## src/rtl/io_rx_fifo.sv

```systemverilog
// io_rx_fifo
// Byte-wide receive FIFO sitting between the UART receiver and the memory
// read path. The read controller maps io_fifo_empty to 0x80000020 and
// io_fifo_dout to 0x80000024; a load from 0x80000024 pops the head entry.
// Writes attempted while full are dropped and recorded in a sticky flag.
//
// Optional feature macro: IO_RX_FIFO_DROP_CNT_EN
//   defined   - drop_count is a saturating 8-bit count of dropped writes
//   undefined - no counter register, drop_count is tied to 0
//
// Parameters:
//   DEPTH_LOG2    log2 of the entry count (1..8)
//   WIDTH         entry width in bits
// Ports:
//   clk           system clock, rising edge
//   rst_n         asynchronous active-low reset
//   wr_valid      producer presents wr_data this cycle
//   wr_data       entry to enqueue
//   wr_ready      high when not full
//   ld_valid      core has a valid load in the memory stage
//   ld_addr       effective address of that load
//   io_fifo_empty high when occupancy is zero
//   io_fifo_dout  head entry, 0 when empty (first-word-fall-through)
//   io_fifo_count current occupancy
//   overflow      sticky: a write was attempted while full
//   overflow_clr  clears overflow (and drop_count when built)
//   drop_count    saturating count of dropped writes
module io_rx_fifo #(
  parameter int DEPTH_LOG2 = 3,
  parameter int WIDTH      = 8
) (
  input  logic                  clk,
  input  logic                  rst_n,
  input  logic                  wr_valid,
  input  logic [WIDTH-1:0]      wr_data,
  output logic                  wr_ready,
  input  logic                  ld_valid,
  input  logic [31:0]           ld_addr,
  output logic                  io_fifo_empty,
  output logic [WIDTH-1:0]      io_fifo_dout,
  output logic [DEPTH_LOG2:0]   io_fifo_count,
  output logic                  overflow,
  input  logic                  overflow_clr,
  output logic [7:0]            drop_count
);

  localparam int                  DEPTH      = 1 << DEPTH_LOG2;
  localparam logic [31:0]         POP_ADDR   = 32'h8000_0024;
  localparam logic [DEPTH_LOG2:0] FULL_COUNT = (DEPTH_LOG2 + 1)'(DEPTH);
  localparam logic [DEPTH_LOG2:0] CNT_ONE    = (DEPTH_LOG2 + 1)'(1);
  localparam logic [DEPTH_LOG2-1:0] PTR_ONE  = DEPTH_LOG2'(1);

  logic [WIDTH-1:0]      mem [DEPTH];
  logic [DEPTH_LOG2-1:0] wptr;
  logic [DEPTH_LOG2-1:0] rptr;
  logic [DEPTH_LOG2:0]   count;
  logic                  push;
  logic                  pop;
  logic                  drop;

  // Status flags decode from the registered count only, so there is no
  // combinational path from any input to wr_ready/empty/count.
  assign wr_ready      = (count != FULL_COUNT);
  assign io_fifo_empty = (count == '0);
  assign io_fifo_count = count;
  assign io_fifo_dout  = io_fifo_empty ? '0 : mem[rptr];

  // A pop needs the exact data address; the status address never pops.
  // Pop is gated by empty, so a load racing the first push returns 0.
  assign push = wr_valid && wr_ready;
  assign pop  = ld_valid && (ld_addr == POP_ADDR) && !io_fifo_empty;
  assign drop = wr_valid && !wr_ready;

  // Storage is deliberately left unreset; count gates its visibility.
  always_ff @(posedge clk) begin
    if (push) begin
      mem[wptr] <= wr_data;
    end
  end

  // Pointers wrap naturally because the depth is a power of two.
  always_ff @(posedge clk or negedge rst_n) begin
    if (!rst_n) begin
      wptr  <= '0;
      rptr  <= '0;
      count <= '0;
    end else begin
      if (push) wptr <= wptr + PTR_ONE;
      if (pop)  rptr <= rptr + PTR_ONE;
      case ({push, pop})
        2'b10:   count <= count + CNT_ONE;
        2'b01:   count <= count - CNT_ONE;
        default: count <= count;
      endcase
    end
  end

  // Set has priority over clear so a drop in the clearing cycle is not lost.
  always_ff @(posedge clk or negedge rst_n) begin
    if (!rst_n) begin
      overflow <= 1'b0;
    end else if (drop) begin
      overflow <= 1'b1;
    end else if (overflow_clr) begin
      overflow <= 1'b0;
    end
  end

`ifdef IO_RX_FIFO_DROP_CNT_EN
  logic [7:0] drop_cnt_q;

  // Clearing restarts the count, counting a drop in the same cycle as 1.
  always_ff @(posedge clk or negedge rst_n) begin
    if (!rst_n) begin
      drop_cnt_q <= 8'd0;
    end else if (overflow_clr) begin
      drop_cnt_q <= drop ? 8'd1 : 8'd0;
    end else if (drop && drop_cnt_q != 8'hFF) begin
      drop_cnt_q <= drop_cnt_q + 8'd1;
    end
  end

  assign drop_count = drop_cnt_q;
`else
  assign drop_count = 8'd0;
`endif

endmodule
```

## config.mk

```make
export PLATFORM = asap7
export DESIGN_NAME = io_rx_fifo
export DESIGN_NICKNAME = d
export VERILOG_FILES = /design/src/rtl/io_rx_fifo.sv
export SDC_FILE = /design/constraint.sdc
export NUM_CORES = 1
export LEC_CHECK = 0
export BUFFER_PORTS_ARGS = -buffer_cell BUFx2_ASAP7_75t_R
export CAP_MARGIN = 40
export CORE_ASPECT_RATIO = 0.75
export CORE_UTILIZATION = 25
export CORNER = WC
export CTS_CLUSTER_DIAMETER = 20
export DETAILED_ROUTE_END_ITERATION = 10
export GPL_TIMING_DRIVEN = 1
export PLACE_DENSITY_LB_ADDON = 0.08
export SLEW_MARGIN = 20
export SYNTH_ARGS = -nofsm -noshare
export SYNTH_HDL_FRONTEND = slang
export SYNTH_SLANG_ARGS = --single-unit
export TNS_END_PERCENT = 100
```

## constraint.sdc

```tcl
# times in ps, capacitances in fF
create_clock -name clk -period 627 [get_ports clk]
set_input_delay 31.35 -clock clk [delete_from_list [all_inputs] [get_ports clk]]
set_output_delay 31.35 -clock clk [all_outputs]
set_load 5 [all_outputs]
```

==> run metrics, run 1 <==
Core Region=218 um2; HPWL after detailed placement=941 um; fmax=1.70 GHz; reg-to-reg slack, setup=56 ps; Clk pin slew, worst setup/hold paths=38 ps; final std cells w/o fill=631; Final period util=0.939; total CTS buffers=9; asr flop ratio synth=0.147; CTS Hold Bufs=14; Inst Count DP=601; VDD IR max=1.32 mV; Slew @ Worst Pin=221 ps; syn avg cell area=0.124 um2; commonest non-fill, non-tap cell in the layout=BUFx2; CTS tree=built; row cnt=47; 1st-iter DRT viols=74; Hold Violations, Final=0; Arr. time, crit path=558 ps; first-pass GRT wire length=2.02 mm; Initial Util=0.256; H-tree Lvls=3; vias in the first global route=3779; clock sinks=75; endpoint class of the critical path=primary output; post-route ant nets=0; antenna cell count=0; total grt overflow=0; Simple-Gate Fraction of Synth Area=0.282; main combinational cell family by area after synthesis=simple AND/OR/NAND/NOR gates; Die W=19.2 um; synth-to-layout area growth=18.1%; final WL=1.35 mm; CTS max path bufs=2; first drt pass iteration count=2; number of synthesis warnings=1; HP Class=in2async; fin crit period=589 ps; GRT Total Usage=0.0579; routability cong.=0.567; cts repair resizes=0; full die area=287 um2; count of cell types in the netlist=32; Final setup violation count=0; largest net degree at the start of global routing=24; DR WL/cell=2.14 um; PwrDens=8710 nW/um2; max-cap violations=0; P_leak=713 nW; Compound-Gate Fraction of Synth Area=0.195; Residual DRC=0; end of the worst register-to-register path=io_fifo_count[1]; clk_skew=6.33 ps; Top FF cell, synth=DFFHQNx1; Critical Path RT=596 ps; count of pins over their slew limit=0; later-pin clock latency in the skew report=93 ps; worst r2r src=io_fifo_count[2]; CP Launch Type=flip-flop; TNS Setup=0 ps; worst r2r path cells=10; Via density=6.56; post-layout net count=579; I/O Buffers=59; post-synthesis sequential area ratio=0.410; Syn Inst Count=450; Worst Path Max Fanout=15; post-synthesis xor/xnor area fraction=0.0180; status=completed; most frequent cells in the layout=BUFx2 (85), DFFHQNx1 (64), NOR2x1 (56), AO21x1 (56), INVx1 (50); flops & latches, synth=75; Slew HR=0.310; post-synthesis adder-cell area fraction=0.00366; Root Driver=BUFx4; # IOs=68; Mapped Area=55.8 um2; CP Class=reg2out; Vias=4137; layout cell share with drive strength beyond 1=0.305; Post-CTS Setup Inserts=0; die height=14.9 um; RSZ-0062 raised after global routing=no
-- state kept, by name (all words and copies together), names as in the netlist --
signal and count:
wptr 3, mem 64, io_fifo_count 4, overflow 1, rptr 3
-- critical path: stages (launching register included) --
cell and delay, ps:
DFFASRHQNx1 183, BUFx3 75, NAND2x1 15, OA211x2 55, OR3x1 46, AND3x1 38, BUFx2 50
-- logic make-up after synthesis --
kind of cell             Yosys count
AND/OR/NAND/NOR                  171
AO/OA/AOI/OAI                    107
buffers and inverters             88
flip-flops                        75
XOR/XNOR                           6
other                              2
adder cells (fa/ha/maj)            1
-- synth_stat cells, types with 2 or more instances --
| cell type | number | area [um2] |
|---|---|---|
| NOR2x1 | 56 | 4.90 |
| OR5x1 | 7 | 0.816 |
| OR4x1 | 15 | 1.53 |
| OA211x2 | 33 | 3.85 |
| OA21x2 | 12 | 1.22 |
| AND2x2 | 4 | 0.350 |
| NAND3x1 | 3 | 0.481 |
| AND4x1 | 5 | 0.510 |
| DFFASRHQNx1 | 11 | 4.17 |
| AO21x1 | 56 | 4.90 |
| NAND2x1 | 41 | 3.59 |
| XNOR2x2 | 2 | 0.321 |
| OAI21x1 | 2 | 0.233 |
| OR3x1 | 22 | 1.92 |
| DFFHQNx1 | 64 | 18.7 |
| BUFx2 | 36 | 2.62 |
| XNOR2x1 | 3 | 0.525 |
| AND3x1 | 15 | 1.31 |
| INVx1 | 50 | 2.19 |
-- layout make-up --
class | instances | area, um2
multi-input combinational | 285 | 27.8
clock buffer | 14 | 2.23
tap | 94 | 2.74
tie | 19 | 0.831
inverter | 51 | 2.26
sequential | 75 | 22.8
timing repair buffer | 92 | 7.10
fill | 1020 | 152
clock inverter | 1 | 0.0729
-- per-layer routing --
| metal | global-route usage | wire length, um | part of all wire | up-vias |
|---|---|---|---|---|
| M5 | 0.0198 | 55 | 0.041 | 0 |
| M6 | 0 | 0 | 0 | 0 |
| M4 | 0.0227 | 95 | 0.070 | 64 |
| M7 | 0 | 0 | 0 | - |
| M1 | - | - | - | 1651 |
| M2 | 0.135 | 595 | 0.44 | 2214 |
| M3 | 0.106 | 605 | 0.45 | 208 |
-- metrics by stage --
step | util | power, W | hold WS [ps] | instance area (um2) | setup slack, ps
6_report | 0.302 | 0.000574 | 5.91 | 65.9 | 38.0
5_1_grt | 0.302 | 0.000597 | 1.46 | 65.9 | 11.6
4_1_cts | 0.302 | 0.000579 | 1.68 | 65.8 | 34.3
3_5_place_dp | 0.287 | 0.000483 | 45.9 | 62.5 | 59.9
3_3_place_gp | 0.285 | 0.000481 | 45.1 | 62.2 | 70.9
2_1_floorplan | - | 0.000444 | 3.10 | 56.5 | 55.3
-- worst max-delay path by stage --
stage | end | startpoint
finish | io_fifo_dout[4] | rptr[0]
global route | io_fifo_dout[4] | rptr[0]
CTS | io_fifo_dout[4] | rptr[0]
detailed placement | io_fifo_count[1] | io_fifo_count[2]
global placement | io_fifo_count[1] | io_fifo_count[2]
floorplan | io_fifo_count[1] | io_fifo_count[2]
-- where the power goes --
part           internal, W  switching, W
clock network    0.0000554     0.0000395
registers         0.000210     0.0000445
logic             0.000118      0.000106
Note: power is estimated with default switching activity, not from simulation.
==> run 2, diff against run 1 <==
Settings changed: RECOVER_POWER from default to 50.
==> run metrics, run 2 (synthesis gave the netlist of run 1 again) <==
status=completed; final WL=1.35 mm (unchanged); CP Launch Type=flip-flop; cts repair resizes=0 (unchanged); HP Class=in2async; Setup WS pre-CTS=59.9 ps (unchanged); layout cell share with drive strength beyond 1=0.304 (-0.00186); # IOs=68 (unchanged); total CTS buffers=9 (unchanged); max-cap violations=0 (unchanged); vias in the first global route=3779 (unchanged); first drt pass iteration count=2 (unchanged); total grt overflow=0 (unchanged); Residual DRC=0 (unchanged); reg-to-reg slack, setup=48 ps (-8 ps); Die W=19.2 um (unchanged); later-pin clock latency in the skew report=93 ps (about the same); row cnt=47 (unchanged); Core Region=218 um2 (unchanged); count of pins over their slew limit=0 (unchanged); Arr. time, crit path=558 ps (about the same); max reg flops=64 (unchanged); Initial Util=0.256 (unchanged); CP Class=reg2out; GRT Total Usage=0.0579 (unchanged); fmax=1.70 GHz (unchanged); clock sinks=75 (unchanged); fillers=1020 (unchanged); Largest Register=mem; post-layout util=0.302 (about the same); placed inst area=62.5 um2 (unchanged); Final setup violation count=0 (unchanged); endpoint class of the critical path=primary output; CTS max path bufs=2 (unchanged); Critical Path RT=596 ps (about the same); worst r2r path cells=10 (unchanged); Vias=4137 (unchanged); DR WL/cell=2.14 um (unchanged); Worst Path Max Fanout=15 (unchanged); clk_skew=6.33 ps (unchanged); I/O Buffers=59 (unchanged); antenna cell count=0 (unchanged); final std cells w/o fill=631 (unchanged); VDD IR max=1.32 mV (about the same); RSZ-0062 raised after global routing=no; PwrDens=8710 nW/um2 (about the same); first-pass GRT wire length=2.02 mm (unchanged); Post-CTS Setup Inserts=0 (unchanged); H-tree Lvls=3 (unchanged); post-layout net count=579 (unchanged); worst setup path start=rptr[0]; Design Area, Final=65.9 um2 (about the same); routability cong.=0.567 (unchanged); largest net degree at the start of global routing=24 (unchanged); CTS tree=built; Slew HR=0.310 (unchanged); end of the worst register-to-register path=io_fifo_count[1]; most frequent cells in the layout=BUFx2 (85), DFFHQNx1 (64), NOR2x1 (56), AO21x1 (56), INVx1 (50); worst r2r src=io_fifo_count[2]; Root Driver=BUFx4; Clk pin slew, worst setup/hold paths=38 ps (about the same); Via density=6.56 (unchanged); full die area=287 um2 (unchanged); post-route ant nets=0 (unchanged); fin crit period=589 ps (unchanged); Final period util=0.939 (unchanged); TNS Setup=0 ps (unchanged); Hold Violations, Final=0 (unchanged); commonest non-fill, non-tap cell in the layout=BUFx2; 1st-iter DRT viols=74 (unchanged); die height=14.9 um (unchanged); CTS Hold Bufs=14 (unchanged); HPWL after detailed placement=941 um (unchanged); Slew @ Worst Pin=221 ps (unchanged); P_leak=712 nW (-0.10%); Inst Count DP=601 (unchanged); slack of the critical path=38.0 ps (unchanged); synth-to-layout area growth=18.1% (about the same)
## run 2: per-stage QoR
stage               hold WS [ps]  total power, W
global placement            45.1        0.000481
global route                1.46        0.000597
finish                      5.91        0.000574
CTS                         1.68        0.000579
floorplan                   3.10        0.000444
detailed placement          45.9        0.000483
## run 2: final cells by class
type | count | area (um2) | share of cell area
multi-input cells | 285 | 27.8 | 0.422
flip-flops and latches | 75 | 22.8 | 0.347
repair buffers | 92 | 7.10 | 0.108
well taps | 94 | 2.74 | 0.0416
inverters | 51 | 2.26 | 0.0343
clock buffers | 14 | 2.23 | 0.0339
tie cells | 19 | 0.831 | 0.0126
clock inverters | 1 | 0.0729 | 0.00111
## run 2: report_power, final
group / switching (W) / internal (W)
Combinational: 0.000106 / 0.000117
Sequential: 0.0000445 / 0.000210
Clock: 0.0000395 / 0.0000554
## run 2: worst max-delay path by stage
stage	end	slack, ps	cells after the start
floorplan	io_fifo_count[1]	55	10
finish	io_fifo_dout[4]	38	6
global placement	io_fifo_count[1]	71	10
detailed placement	io_fifo_count[1]	60	10
global route	io_fifo_dout[4]	12	6
CTS	io_fifo_dout[4]	34	6
## run 2: worst max-delay path, stage by stage (launching register included)
cell	delay (ps)
DFFASRHQNx1	183
BUFx3	75
NAND2x1	15
OA211x2	55
OR3x1	46
AND3x1	38
BUFx2	50
## run 2: metal layers
metal  share of wire  track usage  up-vias  wire length, um
M1                 -            -     1651                -
M2              0.44        0.135     2214              595
M3              0.45        0.106      208              605
M4             0.070       0.0227       64               95
M5             0.041       0.0198        0               55
M6                 0            0        0                0
M7                 0            0        -                0
==> run 3, diff against run 2 <==
Settings changed: CTS_BUF_LIST from default to BUFx4_ASAP7_75t_R BUFx8_ASAP7_75t_R.
==> run metrics, run 3 (synthesis gave the netlist of run 1 again) <==
synth-to-layout area growth=16.8%; Post-CTS Setup Inserts=0 (unchanged); Final setup violation count=0 (unchanged); Worst Path Max Fanout=15 (unchanged); clock sinks=75 (unchanged); CP Launch Type=flip-flop; fmax=1.70 GHz (about the same); internal cell power=0.000358 W (-6.5%); Residual DRC=0 (unchanged); final WL=1.35 mm (about the same); TNS Setup=0 ps (unchanged); HP Class=in2async; clk_skew=6.46 ps (+0.123 ps); combinational power share=0.409 (+0.018); # IOs=68 (unchanged); max-cap violations=0 (unchanged); endpoint class of the critical path=primary output; later-pin clock latency in the skew report=93 ps (about the same); Clock Power Share=0.127 (-0.038); total grt overflow=0 (unchanged); max reg flops=64 (unchanged); Initial Util=0.256 (unchanged); largest net degree at the start of global routing=24 (unchanged); Arr. time, crit path=558 ps (about the same); wl on M2=591 um (-0.67%); fillers=1025 (+0.49%); total CTS buffers=9 (unchanged); HPWL after detailed placement=941 um (unchanged); Die W=19.2 um (unchanged); row cnt=47 (unchanged); routability cong.=0.567 (unchanged); RSZ-0062 raised after global routing=no; layout cell share with drive strength beyond 1=0.304 (unchanged); I/O Buffers=59 (unchanged); 1st-iter DRT viols=84 (+14%); H-tree Lvls=3 (unchanged); first drt pass iteration count=2 (unchanged); Sw Ratio=0.346 (+0.0148); Net Sw Power=0.000190 W (about the same); Seq pwr share=0.464 (+0.020); count of pins over their slew limit=0 (unchanged); post-route ant nets=0 (unchanged); Root Driver=BUFx4; post-layout net count=579 (unchanged); commonest non-fill, non-tap cell in the layout=BUFx2; die height=14.9 um (unchanged); antenna cell count=0 (unchanged); Design Area, Final=65.1 um2 (-1.1%); Critical Path RT=596 ps (about the same); CTS max path bufs=2 (unchanged); vias in the first global route=3782 (+0.079%); Hold Violations, Final=0 (unchanged); first-pass GRT wire length=2.02 mm (about the same); PwrDens=8430 nW/um2 (-3.3%); fin crit period=589 ps (+0.268 ps); worst setup path start=rptr[0]; P_leak=694 nW (-2.5%); Setup WS pre-CTS=59.9 ps (unchanged); worst r2r src=io_fifo_count[2]; routed wl M4=97 um (+2.1%); Slew HR=0.307 (-0.00265); CP Class=reg2out; Slew @ Worst Pin=222 ps (+0.849 ps); full die area=287 um2 (unchanged); status=completed; Largest Register=mem; GRT Total Usage=0.0579 (unchanged); final hold slack=6.07 ps (+0.162 ps); Final period util=0.940 (about the same); Core Region=218 um2 (unchanged); most frequent cells in the layout=BUFx2 (85), DFFHQNx1 (64), NOR2x1 (56), AO21x1 (56), INVx1 (50); VDD IR max=1.35 mV (+2.5%); Via density=6.58 (+0.34%); Design Power=0.000549 W (-4.3%); CTS tree=built; DR WL/cell=2.14 um (about the same); wire length on M3=608 um (+0.50%); Vias=4151 (+0.34%); slack of the critical path=37.8 ps (-0.268 ps); placed inst area=62.5 um2 (unchanged); Clk pin slew, worst setup/hold paths=37 ps (about the same)
==> run 3: final timing paths <==
check	endpoint	slack [ps]	cells past startpoint
setup / recovery	io_fifo_dout[4]	38	6
hold / removal	io_fifo_count[3]	6	4
setup reg to reg	io_fifo_count[1]	48	10
hold reg to reg	mem[7][3]	97	2
max in group asynchronous	rptr[2]	589	4
min in group clk	mem[6][3]	9	3
==> run 3: power by group through the flow <==
stage / logic, W / clock network [W] / registers (W)
2_1_floorplan: 0.000189 / 0 / 0.000255
3_3_place_gp: 0.000222 / 0 / 0.000259
3_5_place_dp: 0.000224 / 0 / 0.000260
4_1_cts: 0.000227 / 0.0000724 / 0.000255
5_1_grt: 0.000237 / 0.0000757 / 0.000259
6_report: 0.000224 / 0.0000700 / 0.000255
==> run 3: area by class of cell <==
type                            instances  area, um2  area share
Timing Repair Buffer                   92       7.10       0.109
Multi-Input combinational cell        285       27.8       0.427
Tie cell                               19      0.831      0.0128
Clock inverter                          4      0.306     0.00470
Clock buffer                           11       1.27      0.0195
Sequential cell                        75       22.8       0.351
Tap cell                               94       2.74      0.0421
Inverter                               51       2.26      0.0347
==> run 3: metrics by stage <==
step | util | instances
after global routing | 0.299 | 631
after floorplan | - | 467
after global placement | 0.285 | 599
after detailed placement | 0.287 | 601
final | 0.299 | 631
after CTS | 0.299 | 630
==> run 3: layer usage <==
layer | share of wire | vias up | GRT usage
M5 | 0.041 | 0 | 0.0198
M3 | 0.45 | 206 | 0.106
M7 | 0 | - | 0
M4 | 0.072 | 64 | 0.0227
M2 | 0.44 | 2230 | 0.135
M6 | 0 | 0 | 0
M1 | - | 1651 | -
==> run 3: worst max-delay path, stage by stage (launching register included) <==
cell and delay (ps):
DFFASRHQNx1 184, BUFx3 76, NAND2x1 15, OA211x2 55, OR3x1 46, AND3x1 37
BUFx2 49
==> run 3: timing repair <==
action,in CTS,in global routing
endpoints found under the setup margin,0,0
hold buffers,14,1
hold endpoints to repair,75,1
resized for setup,0,0
